==> src/rtl/io_port_peripheral.sv <==
// Board-side partner of the Processor I/O port: an RX byte FIFO feeding INPUT_PORT_PINS with an
// INTR_IN pulse per byte, and a TX byte FIFO draining OUT writes to an external valid/ready sink.
module io_port_peripheral #(
   parameter int DEPTH       = 4,
   parameter int INTR_CYCLES = 3
) (
   input  logic       clk,
   input  logic       rst_n,
   input  logic [7:0] ext_rx_data,
   input  logic       ext_rx_valid,
   output logic       ext_rx_ready,
   output logic [7:0] input_port_pins,
   input  logic       in_rd,
   output logic       intr_in,
   input  logic [7:0] output_port_pins,
   input  logic       out_wr,
   output logic [7:0] ext_tx_data,
   output logic       ext_tx_valid,
   input  logic       ext_tx_ready,
   output logic       tx_drop
);

   localparam int AW = (DEPTH > 1) ? $clog2(DEPTH) : 1;
   localparam int CW = AW + 1;
   localparam int PW = $clog2(INTR_CYCLES + 1);
   localparam logic [CW-1:0] FULL_C      = CW'(DEPTH);
   localparam logic [PW-1:0] PULSE_LEN_C = PW'(INTR_CYCLES);

   typedef enum logic [1:0] {
      ST_IDLE    = 2'd0,
      ST_PULSE   = 2'd1,
      ST_WAIT_RD = 2'd2
   } state_t;

   logic [7:0]    rx_mem_r [DEPTH];
   logic [AW-1:0] rx_wp_r;
   logic [AW-1:0] rx_rp_r;
   logic [CW-1:0] rx_count_r;
   logic [7:0]    tx_mem_r [DEPTH];
   logic [AW-1:0] tx_wp_r;
   logic [AW-1:0] tx_rp_r;
   logic [CW-1:0] tx_count_r;
   logic          tx_drop_r;

   state_t        state_r;
   logic [PW-1:0] pulse_cnt_r;
   logic          served_r;
   logic          intr_r;

   logic rx_has_data_s;
   logic rx_push_s;
   logic rx_pop_s;
   logic tx_has_data_s;
   logic tx_push_s;
   logic tx_pop_s;
   logic tx_reject_s;

   // Handshake decisions, all derived from registered counts so ready has no input path.
   always_comb begin
      rx_has_data_s = (rx_count_r != {CW{1'b0}});
      rx_push_s     = ext_rx_valid & (rx_count_r != FULL_C);
      rx_pop_s      = in_rd & rx_has_data_s;
      tx_has_data_s = (tx_count_r != {CW{1'b0}});
      tx_pop_s      = tx_has_data_s & ext_tx_ready;
      tx_push_s     = out_wr & ((tx_count_r != FULL_C) | tx_pop_s);
      tx_reject_s   = out_wr & ~tx_push_s;
   end

   // Head bytes are gated by the count so stale storage never reaches the pins.
   always_comb begin
      if (rx_has_data_s) begin
         input_port_pins = rx_mem_r[rx_rp_r];
      end else begin
         input_port_pins = 8'h00;
      end
      if (tx_has_data_s) begin
         ext_tx_data = tx_mem_r[tx_rp_r];
      end else begin
         ext_tx_data = 8'h00;
      end
   end

   assign ext_rx_ready = (rx_count_r != FULL_C);
   assign ext_tx_valid = tx_has_data_s;
   assign intr_in      = intr_r;
   assign tx_drop      = tx_drop_r;

   // FIFO storage writes; contents need no reset because reads are gated by the counts.
   always_ff @(posedge clk) begin
      if (rx_push_s) begin
         rx_mem_r[rx_wp_r] <= ext_rx_data;
      end
      if (tx_push_s) begin
         tx_mem_r[tx_wp_r] <= output_port_pins;
      end
   end

   // RX pointers and occupancy.
   always_ff @(posedge clk or negedge rst_n) begin
      if (!rst_n) begin
         rx_wp_r    <= {AW{1'b0}};
         rx_rp_r    <= {AW{1'b0}};
         rx_count_r <= {CW{1'b0}};
      end else begin
         if (rx_push_s) begin
            rx_wp_r <= rx_wp_r + AW'(1);
         end
         if (rx_pop_s) begin
            rx_rp_r <= rx_rp_r + AW'(1);
         end
         case ({rx_push_s, rx_pop_s})
            2'b10:   rx_count_r <= rx_count_r + CW'(1);
            2'b01:   rx_count_r <= rx_count_r - CW'(1);
            default: rx_count_r <= rx_count_r;
         endcase
      end
   end

   // TX pointers, occupancy and the sticky overflow flag.
   always_ff @(posedge clk or negedge rst_n) begin
      if (!rst_n) begin
         tx_wp_r    <= {AW{1'b0}};
         tx_rp_r    <= {AW{1'b0}};
         tx_count_r <= {CW{1'b0}};
         tx_drop_r  <= 1'b0;
      end else begin
         if (tx_push_s) begin
            tx_wp_r <= tx_wp_r + AW'(1);
         end
         if (tx_pop_s) begin
            tx_rp_r <= tx_rp_r + AW'(1);
         end
         case ({tx_push_s, tx_pop_s})
            2'b10:   tx_count_r <= tx_count_r + CW'(1);
            2'b01:   tx_count_r <= tx_count_r - CW'(1);
            default: tx_count_r <= tx_count_r;
         endcase
         tx_drop_r <= tx_drop_r | tx_reject_s;
      end
   end

   // Interrupt sequencer: one fixed-width pulse per byte, then wait for the byte to be read.
   always_ff @(posedge clk or negedge rst_n) begin
      if (!rst_n) begin
         state_r     <= ST_IDLE;
         pulse_cnt_r <= {PW{1'b0}};
         served_r    <= 1'b0;
         intr_r      <= 1'b0;
      end else begin
         case (state_r)
            ST_IDLE: begin
               if (rx_has_data_s) begin
                  state_r     <= ST_PULSE;
                  pulse_cnt_r <= PULSE_LEN_C;
                  served_r    <= 1'b0;
                  intr_r      <= 1'b1;
               end
            end
            ST_PULSE: begin
               if (pulse_cnt_r == PW'(1)) begin
                  pulse_cnt_r <= {PW{1'b0}};
                  served_r    <= 1'b0;
                  intr_r      <= 1'b0;
                  // A read during the pulse already consumed the byte, so skip the wait.
                  state_r     <= (served_r | rx_pop_s) ? ST_IDLE : ST_WAIT_RD;
               end else begin
                  pulse_cnt_r <= pulse_cnt_r - PW'(1);
                  served_r    <= served_r | rx_pop_s;
                  intr_r      <= 1'b1;
               end
            end
            ST_WAIT_RD: begin
               intr_r <= 1'b0;
               if (rx_pop_s) begin
                  state_r <= ST_IDLE;
               end
            end
            default: begin
               state_r     <= ST_IDLE;
               pulse_cnt_r <= {PW{1'b0}};
               served_r    <= 1'b0;
               intr_r      <= 1'b0;
            end
         endcase
      end
   end

endmodule

==> config.mk <==
export PLATFORM = ihp-sg13g2
export DESIGN_NAME = io_port_peripheral
export DESIGN_NICKNAME = d
export VERILOG_FILES = /design/src/rtl/io_port_peripheral.sv
export SDC_FILE = /design/constraint.sdc
export NUM_CORES = 1
export LEC_CHECK = 0
export ABC_AREA = 0
export BUFFER_PORTS_ARGS = -buffer_cell sg13g2_buf_2
export CAP_MARGIN = 5
export CORE_MARGIN = 24
export CORE_UTILIZATION = 30
export CTS_CLUSTER_SIZE = 7
export DETAILED_ROUTE_END_ITERATION = 10
export PLACE_DENSITY = 0.56
export SYNTH_ARGS = -nofsm -noshare
export SYNTH_HDL_FRONTEND = slang
export SYNTH_SLANG_ARGS = --single-unit
==> constraint.sdc <==
create_clock -name clk -period 2.5 [get_ports clk]
set_input_delay 0.125 -clock clk [delete_from_list [all_inputs] [get_ports clk]]
set_output_delay 0.125 -clock clk [all_outputs]
set_load 0.01 [all_outputs]
==> impl_results.md, run 1 <==
- Outcome: complete, but fails checks
- Failing checks: max-fanout violations
- Die area: just over 0.04 sq mm
- Cts bufs inserted: 17
- Total wire length: 11800 microns
- Hold buffer count at CTS: 0
- Cells after synthesis: 297
- Nets@finish: around 440
- Drt first pass iters: 4
- Worst Max-Slew Pin Slew: 522 ps
- TritonCTS clock tree: built
- CTS Sinks: 85
- Core Area: 0.0235 sq mm
- Worst hold path depth: 2
- Synth top area cells: dfrbpq_1, mux2_1, mux4_1
- Clock transition at path regs: approximately 30 ps
- Metal3 wire len: 5360 microns
- LEAKAGE: 969 nW
- Reg2reg setup slack: approximately 1200 ps
- Worst r2r dst: rx_mem_r[2][7]
- Startpoint Class: register
- Io pins: 42
- Main synth FF type: dfrbpq_1
- Fraction of the cycle the final worst path needs: between 60% and 70%
- Fillers: 1459
- Highest net fanout along the worst path: 8
- Maximum buffer depth of the clock tree: 2
- Yosys cell types: 33
- GP Congestion: between 0.4 and 0.5
- DR vias/cell: 5.68
- Final Core Density: 37.8%
- Routed Antenna Nets: 0
- Final Slew Violations: 0
- Class of the worst hold path: input pin to register
- Vias: about 2400
- Crit path DAT: about 1400 ps
- RSZ-0062 raised after global routing: false
- Pwr dens: 698 mW/mm^2
- Worst rel slew slack: 79.2%
- Yosys top cell by area: dfrbpq_1
- Root Driver: buf_8
- Drt first-iter violations: 47
- Initial antenna violation count: 0
- Avg Cell Area, Syn: 24.6 sq um
- Port bufs: 41
- Max-fanout violation count: 1
- Post-CTS Resized: 0
- Tap Count: 0
- FF-to-FF path depth: 5
- Critical path data required time: 2380 ps
- Sequential element share of the synthesized area: approximately 57%
- Antenna diodes: 0
- Start-to-end type of the worst setup path: register to output port
- Fmax: 656 MHz
- Gr ovfl total: 0
- YS warnings: 1
- Mapped cell area: 0.00730 sq mm
- Wire length on Metal4: approximately 53 microns
- Peak VDD IR: 3.66 mV
- Synth-to-Final Area Change: 21.7%
- Die height: 204 microns
- Number of global-route vias before repair: 2689
- GRT Util Overall: around 4.0%
- H-tree levels: 4
- Launch point of the worst hold path: output_port_pins[2]
- # DRC: 0
- Share of layout cells above drive strength 1: 15.8%
- Hold EP: tx_mem_r[3][2]
- FF-to-FF Start: rx_count_r[0]
- Max-cap violation count: 0
- Mean routed wirelength per cell: roughly 27 microns
- Cell Rows: 40
- First-pass GRT wire length: 18300 microns
- Fin. Hold Viols: 0
- # Post-CTS Setup Buffers: 0
- Worst clock skew: between 5 and 6 ps
- Hpwl dp: 8660 microns
- Die width: 204 microns
- Setup-failing EPs final: 0
- Area fraction of the dominant cell type after synthesis: 57.1%
- Wl on Metal2: 6350 microns
- Tmin final: around 1500 ps
- Synth Register Bits: 85
- Largest net degree at the start of global routing: 17
- Crit end category: output port
- Setup TNS: 0 ps
- Skew-Pair Late Insertion Delay: 300 ps
- Initial core utilization: 31.0%
## cell families (layout without fill, tap and decap cells)
logic type | Yosys count | in the layout | share of synthesized area [%]
buffers and inverters | 21 | 91 | 2.81
xor gates and xnor gates | 8 | 8 | 1.59
muxes | 82 | 82 | 24.8
AOI/OAI and AO/OA | 24 | 24 | 3.23
and+or+nand+nor | 76 | 76 | 10.4
other | 1 | 64 | 0.0995
DFF | 85 | 85 | 57.1
## where the power goes
group          switching [mW]  internal, mW
Sequential              0.282          2.78
Combinational           0.660          1.06
Clock                   0.446         0.970
Total                    1.39          4.81
## cell usage in the layout, fill, tap and decap left out, types with 10 or more instances in the layout
cell | netlist | routed
buf_1 | 7 | 16
nor2b_1 | 17 | 17
tiehi | 1 | 64
o21ai_1 | 11 | 11
buf_2 | 4 | 41
dfrbpq_1 | 85 | 85
inv_1 | 6 | 17
and2_1 | 10 | 10
mux4_1 | 16 | 16
buf_16 | 0 | 16
mux2_1 | 65 | 65
## synth_stat cells, types with 2 or more instances
library cell / number
a21o_1: 3
a21oi_1: 8
and2_1: 10
and4_1: 3
buf_1: 7
buf_2: 4
buf_8: 3
dfrbpq_1: 85
inv_1: 6
mux2_1: 65
mux4_1: 16
nand2_1: 8
nand2b_1: 8
nand3_1: 5
nor2_1: 7
nor2b_1: 17
nor3_1: 6
nor3_2: 4
nor4_2: 2
o21ai_1: 11
xnor2_1: 6
xor2_1: 2
## per-layer routing
metal   part of all wire, %  GRT usage (%)
Metal3                   46           6.65
Metal4                 0.45              0
Metal5                    0              0
Metal2                   54           9.65
## worst max path at each step
stage                  start            endpoint  slack, ps  cells past startpoint
6_report          rx_rp_r[0]  input_port_pins[5]        980                      4
5_1_grt        rx_count_r[0]  input_port_pins[7]        810                      5
3_3_place_gp   rx_count_r[0]      rx_mem_r[0][0]       1200                      5
3_5_place_dp   rx_count_r[0]      rx_mem_r[2][6]       1180                      5
2_1_floorplan  tx_count_r[0]      tx_mem_r[0][0]       1450                      5
4_1_cts           rx_rp_r[0]  input_port_pins[7]        930                      4
## per-stage QoR
step,instances,power (mW),hold WS (ps),instance area (sq um),setup slack [ps]
finish,430,6.20,39.3,8880,977
global route,430,6.51,10.8,8880,814
floorplan,360,4.33,222,7750,1450
global placement,402,4.80,269,8070,1200
detailed placement,402,4.84,274,8070,1180
CTS,430,6.28,8.66,8880,930
## registers in the layout, indices dropped and copies added (netlist names)
signal	flops
rx_mem_r	32
tx_mem_r	32
rx_count_r	3
tx_count_r	3
pulse_cnt_r	2
rx_rp_r	2
rx_wp_r	2
state_r	2
tx_rp_r	2
tx_wp_r	2
intr_in	1
served_r	1
tx_drop	1
## critical path, stage by stage (launching register included)
cell and delay, ps:
dfrbpq_1 200, buf_1 380, mux4_1 330, nor2b_1 80, buf_2 110
## final cells by class
cell class | instances | area [sq um] | area share [%]
multi-input combinational | 190 | 2920 | 32.9
sequential | 85 | 4160 | 46.9
timing repair buffer | 57 | 488 | 5.50
inverter | 6 | 32.7 | 0.368
clock inverter | 11 | 59.9 | 0.674
tie | 64 | 464 | 5.23
clock buffer | 17 | 749 | 8.44
Power figures use the tool's default switching activity.
==> run 2: changes to the inputs <==
- ABC_AREA: 0 -> 1
- clock period: 2.5 -> 1.5 ns (I/O delays scaled with it)
==> impl_results.md, run 2 <==
- Combinational group share of total power: 27.5% (-0.3 points)
- Most common cell after layout, fill and taps aside: o21ai_1
- Fin. Hold Viols: 0 (unchanged)
- Switching share of power: 27.5% (+5.1 points)
- Top flop regs: rx_mem_r x32, tx_mem_r x32
- Nets@finish: 633 (+43%)
- Setup-failing EPs final: 0 (unchanged)
- Core Area: 0.0247 sq mm (+5.0%)
- Synth-to-Final Area Change: 20.3%
- Wl on Metal2: 6980 microns (+10%)
- Worst r2r dst: tx_mem_r[0][5]
- Synth Register Bits: 85 (unchanged)
- Max-fanout violation count: 1 (unchanged)
- DR vias/cell: 5.45 (-4.1%)
- Tap Count: 0 (unchanged)
- Highest net fanout along the worst path: 8 (unchanged)
- Startpoint Class: register
- First-pass GRT wire length: 21500 microns (+17%)
- Metal3 wire len: 6250 microns (+17%)
- Root Driver: buf_8
- Peak VDD IR: 10.6 mV (+190%)
- Fraction of the cycle the final worst path needs: between 80% and 90%
- Worst rel slew slack: 86.1% (+6.9 points)
- Worst clock skew: 6.57 ps (+0.757 ps)
- Placed Cells: 591 (+47%)
- Antenna diodes: 0 (unchanged)
- Initial core utilization: 30.9% (-0.15 points)
- Synth top area cells: dfrbpq_1, o21ai_1, nand2_1
- Net switching power figure: 2.75 mW (+98%)
- Sequential element share of the synthesized area: 54.6% (-2.5 points)
- Die width: 207 microns (+1.7%)
- Avg Cell Area, Syn: 16.0 sq um (-35%)
- GRT Util Overall: 4.41% (+0.42 points)
- Worst Max-Slew Pin Slew: 348 ps (-174 ps)
- Launch point of the worst hold path: out_wr
- FF-to-FF Start: tx_count_r[0]
- LEAKAGE: 1020 nW (+5.4%)
- Drt first pass iters: 4 (unchanged)
- Routed Antenna Nets: 0 (unchanged)
- TritonCTS clock tree: built
- Gr ovfl total: 0 (unchanged)
- WHS: 10.5 ps (-28.8 ps)
- Tmin final: 1350 ps
- Layout Cells excl Fill: 620 (+44%)
- Cell area after placement: 0.00835 sq mm (+3.5%)
- Max-cap violation count: 0 (unchanged)
- Outcome: complete, but fails checks
- Cts bufs inserted: 17 (unchanged)
- Total wire length: 13600 microns (+16%)
- Fmax: 743 MHz
- Final Slew Violations: 0 (unchanged)
- Sequential Power Share: 49.0% (-0.4 points)
- Most frequent cell after synthesis: o21ai_1
- Initial antenna violation count: 0 (unchanged)
- Main synth FF type: dfrbpq_1
- Failing checks: max-fanout violations
- GP Congestion: 0.482 (-2.5%)
- Setup TNS: 0 ps (unchanged)
- Final Core Density: 37.2% (-0.60 points)
- Hpwl dp: 10300 microns (+19%)
- Io pins: 42 (unchanged)
- YS warnings: 1 (unchanged)
- Crit path DAT: 1270 ps (-130 ps)
- Cells after synthesis: 478 (+61%)
- Maximum buffer depth of the clock tree: 2 (unchanged)
- Cell Rows: 41 (+2.5%)
- Design area: 0.00918 sq mm (+3.4%)
- Reg2reg setup slack: 220 ps (-970 ps)
- Area fraction of the dominant cell type after synthesis: 54.6% (-2.5 points)
- H-tree levels: 4 (unchanged)
- Yosys top cell by area: dfrbpq_1
- P_int: 7.26 mW (+51%)
- Vias: 3377 (+38%)
- Mapped cell area: 0.00763 sq mm (+4.5%)
- Skew-Pair Late Insertion Delay: 290 ps (about the same)
- Die area: 0.0430 sq mm (+3.5%)
- Clock transition at path regs: 30 ps (about the same)
- Crit end category: output port
- Hold EP: tx_wp_r[0]
- Synth cell count leaders: o21ai_1, dfrbpq_1, nand2_1
- Number of global-route vias before repair: 3410 (+27%)
- RSZ-0062 raised after global routing: false
- Port bufs: 41 (unchanged)
- Share of layout cells above drive strength 1: 13.9% (-1.9 points)
- Pwr dens: 1090 mW/mm^2 (+56%)
- Largest net degree at the start of global routing: 17 (unchanged)
- # DRC: 0 (unchanged)
- Most frequent cells in the layout: o21ai_1, dfrbpq_1, nand2_1
- Mean routed wirelength per cell: 21.9 microns (-20%)
- Drt first-iter violations: 179 (+280%)
- Yosys cell types: 26 (-21%)
- Worst hold path depth: 3 (+1)
- Class of the worst hold path: input pin to register
- Clock power share: 23.5% (+0.6 points)
- Die height: 207 microns (+1.7%)
- CTS Sinks: 85 (unchanged)
- Critical path data required time: 1420 ps (-960 ps)
- FF-to-FF path depth: 7 (+2)
- Start-to-end type of the worst setup path: register to output port
- Wire length on Metal4: 368 microns (+590%)
==> run 2: cell types whose count changed in the layout (fill, tap and decap cells not counted), sizes merged, moves of 16 or more <==
cell	change
mux2	-66
nand2	+84
nand2b	+25
nand3	+19
inv	+54
mux4	-16
a21oi	+30
o21ai	+76
==> run 2: repair_timing <==
action,CTS,global route
setup buffers,0,0
hold buffers,0,1
resized for setup,0,0
hold endpoints to repair,0,1
setup endpoints to repair,0,0
==> run 2: layer usage <==
metal / global-route usage (%) / vias to the layer above / part of all wire [%]
Metal5: 0 / - / 0
Metal4: 0 / 0 / 2.7
Metal3: 7.19 / 66 / 46
Metal2: 10.8 / 1490 / 51
Metal1: - / 1821 / -
==> run 2: critical path, stage by stage, from the launching register on <==
cell and delay [ps]:
dfrbpq_1 200, inv_1 140, buf_2 150, buf_1 150, a21oi_1 100, o21ai_1 50
a21oi_1 90, buf_2 100
==> run 2: power by group through the flow <==
stage / Sequential, mW / Combinational [mW] / Clock [mW]
2_1_floorplan: 4.81 / 2.04 / 0
3_3_place_gp: 4.91 / 2.72 / 0
3_5_place_dp: 4.93 / 2.78 / 0
4_1_cts: 4.91 / 2.80 / 2.39
5_1_grt: 4.98 / 3.17 / 2.48
6_report: 4.90 / 2.75 / 2.35
==> run 2: layout make-up <==
| class | instances | area (sq um) |
|---|---|---|
| timing repair buffer | 73 | 631 |
| sequential | 85 | 4160 |
| fill | 1567 | 15500 |
| multi-input combinational | 310 | 2770 |
| clock buffer | 17 | 749 |
| clock inverter | 11 | 59.9 |
| inverter | 60 | 339 |
| tie | 64 | 464 |
==> run 2: worst max-delay path by stage <==
stage                       start              to  depth (start not counted)
finish                 tx_rp_r[0]  ext_tx_data[3]                          7
global route           tx_rp_r[0]  ext_tx_data[6]                          7
CTS                    tx_rp_r[0]  ext_tx_data[3]                          7
detailed placement  tx_count_r[0]  tx_mem_r[0][5]                          7
global placement    rx_count_r[0]  rx_mem_r[1][7]                          7
floorplan           rx_count_r[0]      rx_wp_r[1]                          8
==> run 2: metrics by stage <==
stage | setup slack [ps] | power (mW)
CTS | 140 | 10.1
finish | 154 | 10.0
global placement | 349 | 7.62
detailed placement | 259 | 7.71
global route | 38.7 | 10.6
floorplan | 583 | 6.85
==> run 2: cells by family after synthesis <==
logic type,count (synthesis),share of synthesized area (%)
other cells,1,0.0952
xor+xnor,11,2.09
flops,85,54.6
compound gates,128,15.3
buf+inv,82,9.02
simple gates,171,18.9
